[config.mk]
export PLATFORM = asap7
export DESIGN_NAME = fifo_rd_streamer_flat
export DESIGN_NICKNAME = d
export VERILOG_FILES = /design/src/rtl/fifo_rd_streamer_if.sv /design/src/rtl/fifo_rd_streamer.sv /design/src/flat_wrapper.sv
export SDC_FILE = /design/constraint.sdc
export NUM_CORES = 1
export LEC_CHECK = 0
export BUFFER_PORTS_ARGS = -buffer_cell BUFx2_ASAP7_75t_R
export CAP_MARGIN = 20
export CORE_UTILIZATION = 34
export CORNER = WC
export DETAILED_ROUTE_END_ITERATION = 6
export HOLD_SLACK_MARGIN = 8.0
export PLACE_DENSITY_LB_ADDON = 0.3
export SYNTH_ARGS = -nofsm -noshare
export SYNTH_HDL_FRONTEND = slang
export SYNTH_SLANG_ARGS = --single-unit
export TNS_END_PERCENT = 1
[constraint.sdc]
# times in ps, capacitances in fF
create_clock -name rd_clk -period 1310 [get_ports rd_clk]
set_input_delay 196.5 -clock rd_clk [delete_from_list [all_inputs] [get_ports rd_clk]]
set_output_delay 196.5 -clock rd_clk [all_outputs]
set_load 2 [all_outputs]
[src/rtl/fifo_rd_streamer_if.sv]
// fifo_rd_streamer_if: groups the FIFO read port and the valid/ready output
// stream of the read-side streamer.
// master = streamer side, slave = FIFO/consumer side.
// Optional macro FIFO_RD_PARITY_EN adds the out_parity sideband.
interface fifo_rd_streamer_if #(
    parameter int data_width = 32
);
    logic                  fifo_empty;
    logic [data_width-1:0] fifo_rd_data;
    logic                  fifo_rd_en;
    logic [data_width-1:0] out_data;
    logic                  out_valid;
    logic                  out_ready;
`ifdef FIFO_RD_PARITY_EN
    logic                  out_parity;
`endif

    modport master (
        input  fifo_empty, fifo_rd_data, out_ready,
        output fifo_rd_en, out_data, out_valid
`ifdef FIFO_RD_PARITY_EN
        , output out_parity
`endif
    );

    modport slave (
        output fifo_empty, fifo_rd_data, out_ready,
        input  fifo_rd_en, out_data, out_valid
`ifdef FIFO_RD_PARITY_EN
        , input out_parity
`endif
    );
endinterface

[src/rtl/fifo_rd_streamer.sv]
// fifo_rd_streamer: read-side engine of the async FIFO (read clock domain).
// Pops words from the FIFO and re-presents them on a valid/ready stream.
// A 2-entry buffer absorbs the FIFO's 1-cycle read latency so the stream
// sustains 1 word/clock without losing or duplicating words under backpressure.
// Optional macro FIFO_RD_PARITY_EN: stores even parity per buffered word and
// drives it on out_parity alongside out_data.
module fifo_rd_streamer #(
    parameter int data_width = 32,
    parameter int cnt_width  = 16
) (
    input  logic                 rd_clk,
    input  logic                 rst,
    input  logic                 enable,
    fifo_rd_streamer_if.master   bus,
    output logic                 busy,
    output logic [cnt_width-1:0] word_cnt
);

    typedef enum logic [1:0] {
        IDLE   = 2'd0,
        STREAM = 2'd1,
        DRAIN  = 2'd2
    } state_t;

    state_t                r_state;
    state_t                w_state_nxt;
    logic [1:0]            r_count;
    logic                  r_inflight;
    logic                  r_valid;
    logic [data_width-1:0] r_d0;
    logic [data_width-1:0] r_d1;
    logic [cnt_width-1:0]  r_word_cnt;
    logic                  w_pop;
    logic                  w_rd_en;
    logic [2:0]            w_occ;

    // A word leaves the buffer whenever the head is offered and accepted.
    assign w_pop = r_valid & bus.out_ready;

    // Occupancy next cycle: current words, plus the one arriving, minus the one leaving.
    assign w_occ = {1'b0, r_count} + {2'b00, r_inflight} - {2'b00, w_pop};

    // Next-state and fetch request; fetch only while streaming and the buffer has room.
    always_comb begin
        w_state_nxt = r_state;
        w_rd_en     = 1'b0;
        case (r_state)
            IDLE: begin
                if (enable) w_state_nxt = STREAM;
            end
            STREAM: begin
                w_rd_en = enable & ~bus.fifo_empty & (w_occ < 3'd2);
                if (!enable) w_state_nxt = DRAIN;
            end
            DRAIN: begin
                if (enable)
                    w_state_nxt = STREAM;
                else if (r_count == 2'd0 && !r_inflight)
                    w_state_nxt = IDLE;
            end
            default: w_state_nxt = IDLE;
        endcase
    end

    // State register.
    always_ff @(posedge rd_clk or posedge rst) begin
        if (rst) r_state <= IDLE;
        else     r_state <= w_state_nxt;
    end

    // Control: occupancy, in-flight marker, valid flag and delivered-word counter.
    always_ff @(posedge rd_clk or posedge rst) begin
        if (rst) begin
            r_count    <= 2'd0;
            r_inflight <= 1'b0;
            r_valid    <= 1'b0;
            r_word_cnt <= '0;
        end else begin
            r_count    <= w_occ[1:0];
            r_inflight <= w_rd_en;
            r_valid    <= (w_occ != 3'd0);
            if (w_pop) r_word_cnt <= r_word_cnt + cnt_width'(1);
        end
    end

    // Buffer storage: the arriving word lands behind whatever remains after a pop.
    always_ff @(posedge rd_clk or posedge rst) begin
        if (rst) begin
            r_d0 <= '0;
            r_d1 <= '0;
        end else if (r_inflight) begin
            if (w_pop) begin
                if (r_count == 2'd2) begin
                    r_d0 <= r_d1;
                    r_d1 <= bus.fifo_rd_data;
                end else begin
                    r_d0 <= bus.fifo_rd_data;
                end
            end else if (r_count == 2'd0) begin
                r_d0 <= bus.fifo_rd_data;
            end else begin
                r_d1 <= bus.fifo_rd_data;
            end
        end else if (w_pop) begin
            r_d0 <= r_d1;
        end
    end

`ifdef FIFO_RD_PARITY_EN
    logic r_p0;
    logic r_p1;

    function automatic logic f_parity(input logic [data_width-1:0] d);
        return ^d;
    endfunction

    // Parity entries move in lockstep with the data entries.
    always_ff @(posedge rd_clk or posedge rst) begin
        if (rst) begin
            r_p0 <= 1'b0;
            r_p1 <= 1'b0;
        end else if (r_inflight) begin
            if (w_pop) begin
                if (r_count == 2'd2) begin
                    r_p0 <= r_p1;
                    r_p1 <= f_parity(bus.fifo_rd_data);
                end else begin
                    r_p0 <= f_parity(bus.fifo_rd_data);
                end
            end else if (r_count == 2'd0) begin
                r_p0 <= f_parity(bus.fifo_rd_data);
            end else begin
                r_p1 <= f_parity(bus.fifo_rd_data);
            end
        end else if (w_pop) begin
            r_p0 <= r_p1;
        end
    end

    assign bus.out_parity = r_p0;
`endif

    assign bus.fifo_rd_en = w_rd_en;
    assign bus.out_data   = r_d0;
    assign bus.out_valid  = r_valid;
    assign busy           = (r_state != IDLE);
    assign word_cnt       = r_word_cnt;

endmodule

[src/flat_wrapper.sv]
// flat-port wrapper written by rule: the top's interface ports become plain ports
module fifo_rd_streamer_flat 
#(
    parameter int data_width = 32,
    parameter int cnt_width  = 16
)
  (rd_clk, rst, enable, busy, word_cnt, bus_fifo_empty, bus_fifo_rd_data, bus_out_ready, bus_fifo_rd_en, bus_out_data, bus_out_valid);
  fifo_rd_streamer_if #(.data_width(data_width)) bus_i ();
  input  logic rd_clk;
  input  logic rst;
  input  logic enable;
  output logic busy;
  output logic [cnt_width-1:0] word_cnt;
  input wire logic [$bits(bus_i.fifo_empty)-1:0] bus_fifo_empty;
  input wire logic [$bits(bus_i.fifo_rd_data)-1:0] bus_fifo_rd_data;
  input wire logic [$bits(bus_i.out_ready)-1:0] bus_out_ready;
  output wire logic [$bits(bus_i.fifo_rd_en)-1:0] bus_fifo_rd_en;
  output wire logic [$bits(bus_i.out_data)-1:0] bus_out_data;
  output wire logic [$bits(bus_i.out_valid)-1:0] bus_out_valid;
  assign bus_i.fifo_empty = bus_fifo_empty;
  assign bus_i.fifo_rd_data = bus_fifo_rd_data;
  assign bus_i.out_ready = bus_out_ready;
  assign bus_fifo_rd_en = bus_i.fifo_rd_en;
  assign bus_out_data = bus_i.out_data;
  assign bus_out_valid = bus_i.out_valid;
  fifo_rd_streamer #(.data_width(data_width), .cnt_width(cnt_width)) u_core (.rd_clk(rd_clk), .rst(rst), .enable(enable), .bus(bus_i), .busy(busy), .word_cnt(word_cnt));
endmodule
==> out/metrics.cfg, run 1 <==
[outcome]
status = complete, no violations

[logic_synthesis]
synth_warnings = 1
avgSynthCellArea_um2 = 0.155
synth.top_cells.by_area = DFFASRHQNx1 (55%), OA21x2 (11%), NAND2x1 (10%)
yosysSeqAreaShare = 0.546
synth_top_area_cell = DFFASRHQNx1
async_reset_ff_frac = 1.00
synth-main-ff-cell = DFFASRHQNx1
synth_most_common_cell = DFFASRHQNx1
syn_inst = 385
synth_common_cells = DFFASRHQNx1 (86), NAND2x1 (71), OA21x2 (67)
synth.top_cell.area_share = 0.546
ys_ff_latch = 86
netlist_area_um2 = 59.7
ys_types = 23

[clock_network]
cts_resized = 0
numCtsBuffers = 9
cts_setup_buffers = 0
root_buffer = BUFx4
clk_pin_slew_ps = 38
cts_tree = done
cts_sinks = 86
clockBufferDepth = 2
hold_buffers = 0
worstSkewPairLatency_ps = 94
htreeDepth = 3

[worst_hold_path]
hold_class = flip-flop to flip-flop

[global_routing]
grt_overflow = 0
grt_util_all_layers = 0.0632
grt_pass1_wl_um = 1870
grt_max_degree = 61
grt_pass1_vias = 3840

[timing]
relSlewSlack = 0.173
fmax_ghz = 1.54
setup_viol = 0
rsz0062_at_grt = no
skew_ps = 6.57
post-route-min-period_ps = 650
period_share = 0.496
hold_ws_ps = 103
worstMarginPinSlew_ps = 265
slew_viol_final = 0
setup_tns_ps = 0
hold_violations = 0

[floorplan]
io_pins = 88
core_um2 = 171
rows = 48
die_h_um = 15.3
start_util = 0.348
die_area_um2 = 233
die_w_um = 15.3

[routing]
drc = 0
drt_wl_total_um = 1170
m4_length_um = 118
vias = 4048
wl_per_cell_um = 1.80
dr.pass1.iters = 4
via_per_inst = 6.22
route.m3.wl_um = 526
wl_m2_um = 459
drtAntennaViolNets = 0
drt_iter0_drc = 102

[run]
drv_cap = 0

[setup_path]
critPathCaptureType = output port
setup.worst_path.start_class = flip-flop
path_max_fanout = 9
path_class = flip-flop to output port
crit_buf_inv = 1
cp_slowest_cell = DFFASRHQNx1
crit_family = flip-flops
crit_chain = AND3x1 -> NAND2x1 -> OA211x2 -> AND5x1 -> BUFx2
cp_slowest_stage_delay_ps = 138
required_ps = 1114
r2r_setup_slack_ps = 735
critPathArrivalTime_ps = 453

[power]
combPwrFrac = 0.420
powerDensity_nw_per_um2 = 3790
leakagePower_nw = 577
vdd_drop_max_mv = 0.762
switching_share = 0.332
power.share.clock = 0.137
intPower_mw = 0.185
p_switching_mw = 0.0921
pwr-share-seq = 0.443

[placed_design]
dp_hpwl_um = 803
gp_congestion = 0.527
numPortBuffers = 87

[finish]
layout-drive-gt1-share = 0.360
insertedDiodeCount = 0
fin_nets = 588
utilization = 0.427
fill_cells = 864
area_growth_pct = 22.5

==> final timing paths <==
path	startpoint	to	depth (start not counted)
max	u_core.r_inflight$_DFF_PP0_	bus_fifo_rd_en	5
min	u_core.bus.out_data[0]$_DFFE_PP0P_	u_core.bus.out_data[0]$_DFFE_PP0P_	2
max reg2reg	u_core.bus.out_valid$_DFF_PP0_	u_core.bus.out_data[23]$_DFFE_PP0P_	6
min reg2reg	u_core.bus.out_data[0]$_DFFE_PP0P_	u_core.bus.out_data[0]$_DFFE_PP0P_	2
max in group asynchronous	rst	u_core.r_inflight$_DFF_PP0_	3
min in group asynchronous	rst	u_core.word_cnt[9]$_DFFE_PP0P_	2
==> metal layers <==
layer | vias to the layer above | global-route usage | part of all wire
M3 | 224 | 0.114 | 0.45
M4 | 67 | 0.0246 | 0.10
M7 | - | 0 | 0
M1 | 1491 | - | -
M5 | 0 | 0.0320 | 0.056
M2 | 2266 | 0.143 | 0.39
M6 | 0 | 0 | 0
==> cells by family after synthesis <==
| family | count (synthesis) | synth area share |
|---|---|---|
| buf+inv | 77 | 0.0669 |
| flops | 86 | 0.546 |
| compound gates | 112 | 0.207 |
| simple gates | 95 | 0.142 |
| other cells | 1 | 0.000732 |
| xor+xnor | 14 | 0.0381 |
==> power by group through the flow <==
stage | Clock (mW) | Combinational (mW) | Sequential [mW]
floorplan | 0 | 0.0903 | 0.123
global placement | 0 | 0.116 | 0.124
detailed placement | 0 | 0.117 | 0.125
CTS | 0.0390 | 0.118 | 0.123
global route | 0.0409 | 0.124 | 0.125
finish | 0.0381 | 0.117 | 0.123
==> stage by stage <==
| step | std cells | cell area (µm²) | setup slack (ps) | total power, mW |
|---|---|---|---|---|
| 6_report | 651 | 73.2 | 660 | 0.278 |
| 5_1_grt | 651 | 73.2 | 638 | 0.289 |
| 4_1_cts | 651 | 73.2 | 656 | 0.280 |
| 3_5_place_dp | 636 | 71.5 | 649 | 0.242 |
| 3_3_place_gp | 636 | 71.5 | 650 | 0.240 |
| 2_1_floorplan | 470 | 63.5 | 714 | 0.213 |
==> area by class of cell <==
class                           count  area [µm²]  area share
Inverter                           56        2.51      0.0343
Sequential cell                    86        32.6       0.445
Multi-Input combinational cell    221        23.1       0.316
Tap cell                           96        2.80      0.0382
Clock inverter                      2       0.160     0.00219
Tie cell                           86        3.76      0.0514
Clock buffer                       13        1.57      0.0215
Timing Repair Buffer               91        6.65      0.0908
==> state kept, by name, indices dropped and copies added, names as in the netlist <==
signal and cells:
u_core.r_state 2, u_core.word_cnt 16, u_core.bus.out_data 32, u_core.r_count 2
u_core.bus.out_valid 1, u_core.r_inflight 1, u_core.r_d1 32
==> worst register-to-register path, stage delays in order (launching register included) <==
cell and delay (ps):
DFFASRHQNx1 106, INVx2 30, AND3x1 54, AO21x2 109, BUFx3 126, OA21x2 86
AO22x1 34
==> cell usage in the layout, fill, tap and decap left out, types with 2 or more instances in the layout <==
cell          n
INVx4         2
OR2x2         3
OR5x1         2
INVx1        54
BUFx10        2
AND2x2        6
OR4x1         3
BUFx4         9
AND3x1        2
DFFASRHQNx1  86
AO22x1       32
XNOR2x1       2
AO21x1        4
OAI21x1       5
AO21x2        2
OR3x1         5
BUFx2        91
NAND2x1      71
OA21x2       67
TIEHIx1      86
XNOR2x2      12
Note: power is estimated with default switching activity, not from simulation.
==> run 2, diff against run 1 <==
- clock period: 1310 -> 660 ps (I/O delays scaled with it)
==> run 2 against run 1 <==
Net effect:
- sequential share of layout area down 0.053 points
- wire length down 1.0%
- hold slack worse by 69 ps
- sequential power up 98%
- clock power up 71%
- register-to-register slack worse by 550 ps
- clock-buffer cell count unchanged
- combinational power up 97%
- clock skew down 0.43 ps
- via count down 0.67%
- die area unchanged
- highest routed layer unchanged
==> out/metrics.cfg, run 2 (same netlist as run 1, synthesis figures left out) <==
[routing]
drc = 0  ; unchanged
wl_per_cell_um = 1.77  ; -1.6%
drtAntennaViolNets = 0  ; unchanged
vias = 4021  ; -0.67%
drt_iter0_drc = 119  ; +17%
via_per_inst = 6.14  ; -1.3%
dr.pass1.iters = 4  ; unchanged
drt_wl_total_um = 1160  ; -1.0%

[timing]
rsz0062_at_grt = no
fmax_ghz = 1.81
skew_ps = 6.15  ; -0.425 ps
relSlewSlack = 0.240  ; +0.0668
worstMarginPinSlew_ps = 243  ; -21.4 ps
setup_tns_ps = 0  ; unchanged
post-route-min-period_ps = 554
period_share = 0.839
hold_violations = 0  ; unchanged
slew_viol_final = 0  ; unchanged
setup_ws_ps = 106  ; -554 ps
setup_viol = 0  ; unchanged

[setup_path]
crit_family = flip-flops
critPathCaptureType = output port
setup.worst_path.start_class = flip-flop
required_ps = 561  ; -552 ps
cp_slowest_cell = DFFASRHQNx1
critPathArrivalTime_ps = 455  ; about the same
crit_buf_inv = 1  ; unchanged
cp_slowest_stage_delay_ps = 138  ; about the same
crit_chain = AND3x1 -> NAND2x1 -> OA211x2 -> AND5x1 -> BUFx2
path_class = flip-flop to output port
path_max_fanout = 9  ; unchanged

[floorplan]
start_util = 0.348  ; unchanged
die_area_um2 = 233  ; unchanged
io_pins = 88  ; unchanged
die_w_um = 15.3  ; unchanged
core_um2 = 171  ; unchanged
rows = 48  ; unchanged
die_h_um = 15.3  ; unchanged

[power]
vdd_drop_max_mv = 1.47  ; +93%
intPower_mw = 0.358  ; +93%
pwr-share-seq = 0.451  ; +0.008
switching_share = 0.336  ; +0.00448
power.share.clock = 0.121  ; -0.016
leakagePower_nw = 578  ; +0.28%
p_switching_mw = 0.181  ; +97%
combPwrFrac = 0.428  ; +0.008
powerDensity_nw_per_um2 = 7360  ; +94%

[global_routing]
grt_pass1_wl_um = 1840  ; -1.7%
grt_util_all_layers = 0.0631  ; -0.000156
grt_pass1_vias = 3845  ; +0.13%
grt_max_degree = 71  ; +16%
grt_overflow = 0  ; unchanged

[clock_network]
worstSkewPairLatency_ps = 94  ; about the same
htreeDepth = 3  ; unchanged
cts_sinks = 86  ; unchanged
clockBufferDepth = 2  ; unchanged
cts_setup_buffers = 0  ; unchanged
numCtsBuffers = 9  ; unchanged
cts_tree = done
cts_resized = 0  ; unchanged
clk_pin_slew_ps = 40  ; +2 ps
root_buffer = BUFx4

[finish]
fin_nets = 591  ; +0.51%
insertedDiodeCount = 0  ; unchanged
layout_commonest_cell = BUFx2
area_growth_pct = 22.6
layout-drive-gt1-share = 0.365  ; +0.00458
fill_cells = 899  ; +4.1%
layout_common_cells = BUFx2 (95), DFFASRHQNx1 (86), TIEHIx1 (86)

[outcome]
status = complete, no violations

[placed_design]
dp_slack_ps = 185  ; -465 ps
dp_hpwl_um = 813  ; +1.2%
gp_congestion = 0.544  ; +3.2%
numPortBuffers = 87  ; unchanged

[worst_hold_path]
hold_class = input port to flip-flop

[run]
drv_cap = 0  ; unchanged

run 2: power groups by stage:
stage	registers [mW]	clock network (mW)	logic (mW)
floorplan	0.243	0	0.179
global placement	0.246	0	0.229
detailed placement	0.247	0	0.233
CTS	0.244	0.0672	0.234
global route	0.247	0.0709	0.246
finish	0.243	0.0650	0.231
run 2: metal layers:
layer	GRT usage	up-vias	routed length (µm)
M7	0	-	0
M1	-	1498	-
M4	0.0228	58	99
M2	0.141	2266	458
M6	0	0	0
M3	0.117	199	536
M5	0.0315	0	63
run 2: cell type report:
type,instances,area (µm²),share of cell area
tie,86,3.76,0.0513
multi-input combinational,221,23.1,0.316
timing repair buffer,94,7.01,0.0957
clock buffer,13,1.21,0.0165
clock inverter,3,0.248,0.00338
tap,96,2.80,0.0382
inverter,56,2.51,0.0342
sequential,86,32.6,0.445
run 2: per-stage QoR:
stage	util	power [mW]	area, µm²	std cells	hold slack, ps
floorplan	-	0.422	63.5	470	87.9
global placement	0.418	0.476	71.7	638	101
detailed placement	0.418	0.480	71.7	638	104
CTS	0.427	0.545	73.2	654	10.5
global route	0.427	0.564	73.3	655	26.1
finish	0.427	0.540	73.3	655	34.2
run 2: path summary, 6_finish.rpt:
| kind | startpoint | endpoint | slack, ps | cells past startpoint |
|---|---|---|---|---|
| max in group asynchronous | rst | u_core.bus.out_data[10]$_DFFE_PP0P_ | 423 | 3 |
| worst max-delay path | u_core.r_inflight$_DFF_PP0_ | bus_fifo_rd_en | 106 | 5 |
| worst min-delay path | bus_fifo_rd_data[15] | u_core.r_d1[15]$_DFFE_PP0P_ | 34 | 2 |
| min in group asynchronous | rst | u_core.word_cnt[13]$_DFFE_PP0P_ | 62 | 2 |
| worst min register to register | u_core.bus.out_data[8]$_DFFE_PP0P_ | u_core.bus.out_data[8]$_DFFE_PP0P_ | 102 | 2 |
| worst max register to register | u_core.r_inflight$_DFF_PP0_ | u_core.bus.out_data[2]$_DFFE_PP0P_ | 187 | 4 |
run 2: timing repair:
| action | 4_1_cts | 5_1_grt |
|---|---|---|
| hold buffers | 0 | 1 |
| endpoints found under the setup margin | 0 | 0 |
| endpoints found under the hold margin | 0 | 1 |
==> run 3, diff against run 2 <==
- clock period: 660 -> 560 ps (I/O delays scaled with it)
==> run 3 against run 2 <==
Net effect:
- via count about the same
- sequential share of layout area down 0.38 points
- utilization up 0.37 points
- clock power up 36%
- total power up 20%
- combinational power up 19%
- register-to-register slack worse by 87 ps
- wire length up 0.95%
- global-route usage up 0.17 points
- critical path type unchanged
- largest cell class unchanged
==> out/metrics.cfg, run 3 (same netlist as run 1, synthesis figures left out) <==
[floorplan]
die_area_um2 = 233  ; unchanged
die_h_um = 15.3  ; unchanged
rows = 48  ; unchanged
core_um2 = 171  ; unchanged
start_util = 0.348  ; unchanged
io_pins = 88  ; unchanged
die_w_um = 15.3  ; unchanged

[setup_path]
critPathArrivalTime_ps = 453  ; -2 ps
critPathCaptureType = output port
setup.worst_path.start_class = flip-flop
path_max_fanout = 6  ; -3
cp_slowest_stage_delay_ps = 122  ; -17 ps
worst_path_most_repeated_cell = BUFx2
path_class = flip-flop to output port
r2r_cells = 5  ; +1
cp_slowest_cell = DFFASRHQNx1
required_ps = 476  ; -85 ps
crit_chain = BUFx2 -> AO21x1 -> OA211x2 -> AND5x1 -> BUFx2

[global_routing]
grt_pass1_vias = 3929  ; +2.2%
grt_overflow = 0  ; unchanged
grt_pass1_wl_um = 1890  ; +2.8%
grt_util_all_layers = 0.0648  ; +0.00171
grt_max_degree = 60  ; -15%

[timing]
post-route-min-period_ps = 537
rsz0062_at_grt = no
period_share = 0.959
relSlewSlack = 0.294  ; +0.0538
hold_violations = 0  ; unchanged
slew_viol_final = 0  ; unchanged
setup_viol = 0  ; unchanged
worstMarginPinSlew_ps = 226  ; -17.2 ps
skew_ps = 5.73  ; -0.419 ps
setup_ws_ps = 23.1  ; -83.0 ps
setup_tns_ps = 0  ; unchanged
fmax_ghz = 1.86

[finish]
insertedDiodeCount = 0  ; unchanged
layout-drive-gt1-share = 0.366  ; +0.00113
layout_commonest_cell = BUFx2
fill_cells = 862  ; -4.1%
fin_nets = 593  ; +0.34%
final_cells = 656  ; +0.15%
layout_common_cells = BUFx2 (91), DFFASRHQNx1 (86), TIEHIx1 (86)
area_growth_pct = 23.7

[worst_hold_path]
hold_class = input port to flip-flop
holdPathStages = 3  ; +1

[clock_network]
htreeDepth = 3  ; unchanged
root_buffer = BUFx4
clockBufferDepth = 2  ; unchanged
cts_resized = 0  ; unchanged
cts_sinks = 86  ; unchanged
clk_pin_slew_ps = 36  ; -4 ps
worstSkewPairLatency_ps = 93  ; about the same
numCtsBuffers = 9  ; unchanged
cts_tree = done

[outcome]
status = complete, no violations

[routing]
drc = 0  ; unchanged
drt_iter0_drc = 110  ; -7.6%
drtAntennaViolNets = 0  ; unchanged
vias = 4022  ; +0.025%
dr.pass1.iters = 4  ; unchanged
drt_wl_total_um = 1170  ; +0.95%
via_per_inst = 6.13  ; -0.13%
wl_per_cell_um = 1.78  ; +0.80%

[run]
drv_cap = 0  ; unchanged

[placed_design]
dp_slack_ps = 96.5  ; -88.1 ps
gp_congestion = 0.545  ; +0.20%
numPortBuffers = 87  ; unchanged
dp_hpwl_um = 814  ; +0.16%
placedCellCount = 640  ; +0.31%

[power]
leakagePower_nw = 595  ; +2.9%
vdd_drop_max_mv = 1.82  ; +24%
powerDensity_nw_per_um2 = 8780  ; +19%

-- run 3: cell types whose count changed in the layout (fill, tap and decap cells not counted) --
| cell | change |
|---|---|
| BUFx2 | -4 |
| BUFx8 | +4 |
| BUFx3 | +3 |
| BUFx6f | +3 |
| BUFx5 | -2 |
| INVx4 | -2 |
| INVx3 | -1 |
-- run 3: metrics by stage --
stage / area, µm² / util / power (mW) / hold slack [ps]
after global routing: 73.9 / 0.431 / 0.678 / 11.5
after global placement: 72.1 / 0.420 / 0.562 / 101
after CTS: 73.9 / 0.431 / 0.656 / 16.6
after detailed placement: 72.1 / 0.420 / 0.567 / 103
after floorplan: 63.5 / - / 0.497 / 72.9
final: 73.9 / 0.431 / 0.649 / 21.9
-- run 3: power by group --
group	leakage, nW	total (mW)	internal (mW)	switching (mW)
registers	214	0.287	0.242	0.0446
logic	351	0.274	0.151	0.123
clock network	29.9	0.0885	0.0440	0.0444
-- run 3: path summary, 6_finish.rpt --
kind                                                 start                                   to  slack (ps)
max                            u_core.r_inflight$_DFF_PP0_                       bus_fifo_rd_en          23
min                                                 enable        u_core.r_state[1]$_DFFE_PP0P_          22
max reg2reg                    u_core.r_count[0]$_DFF_PP0_  u_core.bus.out_data[13]$_DFFE_PP0P_         100
min reg2reg                u_core.word_cnt[15]$_DFFE_PP0P_      u_core.word_cnt[15]$_DFFE_PP0P_         102
max in group asynchronous                              rst          u_core.r_count[0]$_DFF_PP0_         363
min in group asynchronous                              rst      u_core.word_cnt[13]$_DFFE_PP0P_          35
-- run 3: repair_timing --
item                       CTS  global route
setup endpoints to repair    0             0
hold buffers                 1             0
setup buffers                0             0
hold endpoints to repair     1             0
-- run 3: routing by layer --
| metal | track usage | routed length (µm) |
|---|---|---|
| M2 | 0.144 | 458 |
| M3 | 0.118 | 537 |
| M4 | 0.0263 | 108 |
| M5 | 0.0331 | 64 |
| M6 | 0 | 0 |
| M7 | 0 | 0 |
-- run 3: area by class of cell --
type | count | area [µm²] | share of cell area
tie | 86 | 3.76 | 0.0509
timing repair buffer | 96 | 7.33 | 0.0992
clock buffer | 15 | 1.76 | 0.0239
inverter | 56 | 2.51 | 0.0339
sequential | 86 | 32.6 | 0.441
tap | 96 | 2.80 | 0.0379
multi-input combinational | 221 | 23.1 | 0.313
-- run 3: critical path, delay by kind of cell, from the launching register on --
| family | cells | cell delay (ps) |
|---|---|---|
| AOI/OAI and AO/OA | 2 | 98 |
| and+or+nand+nor | 1 | 46 |
| buffers and inverters | 2 | 93 |
| DFF | 1 | 122 |
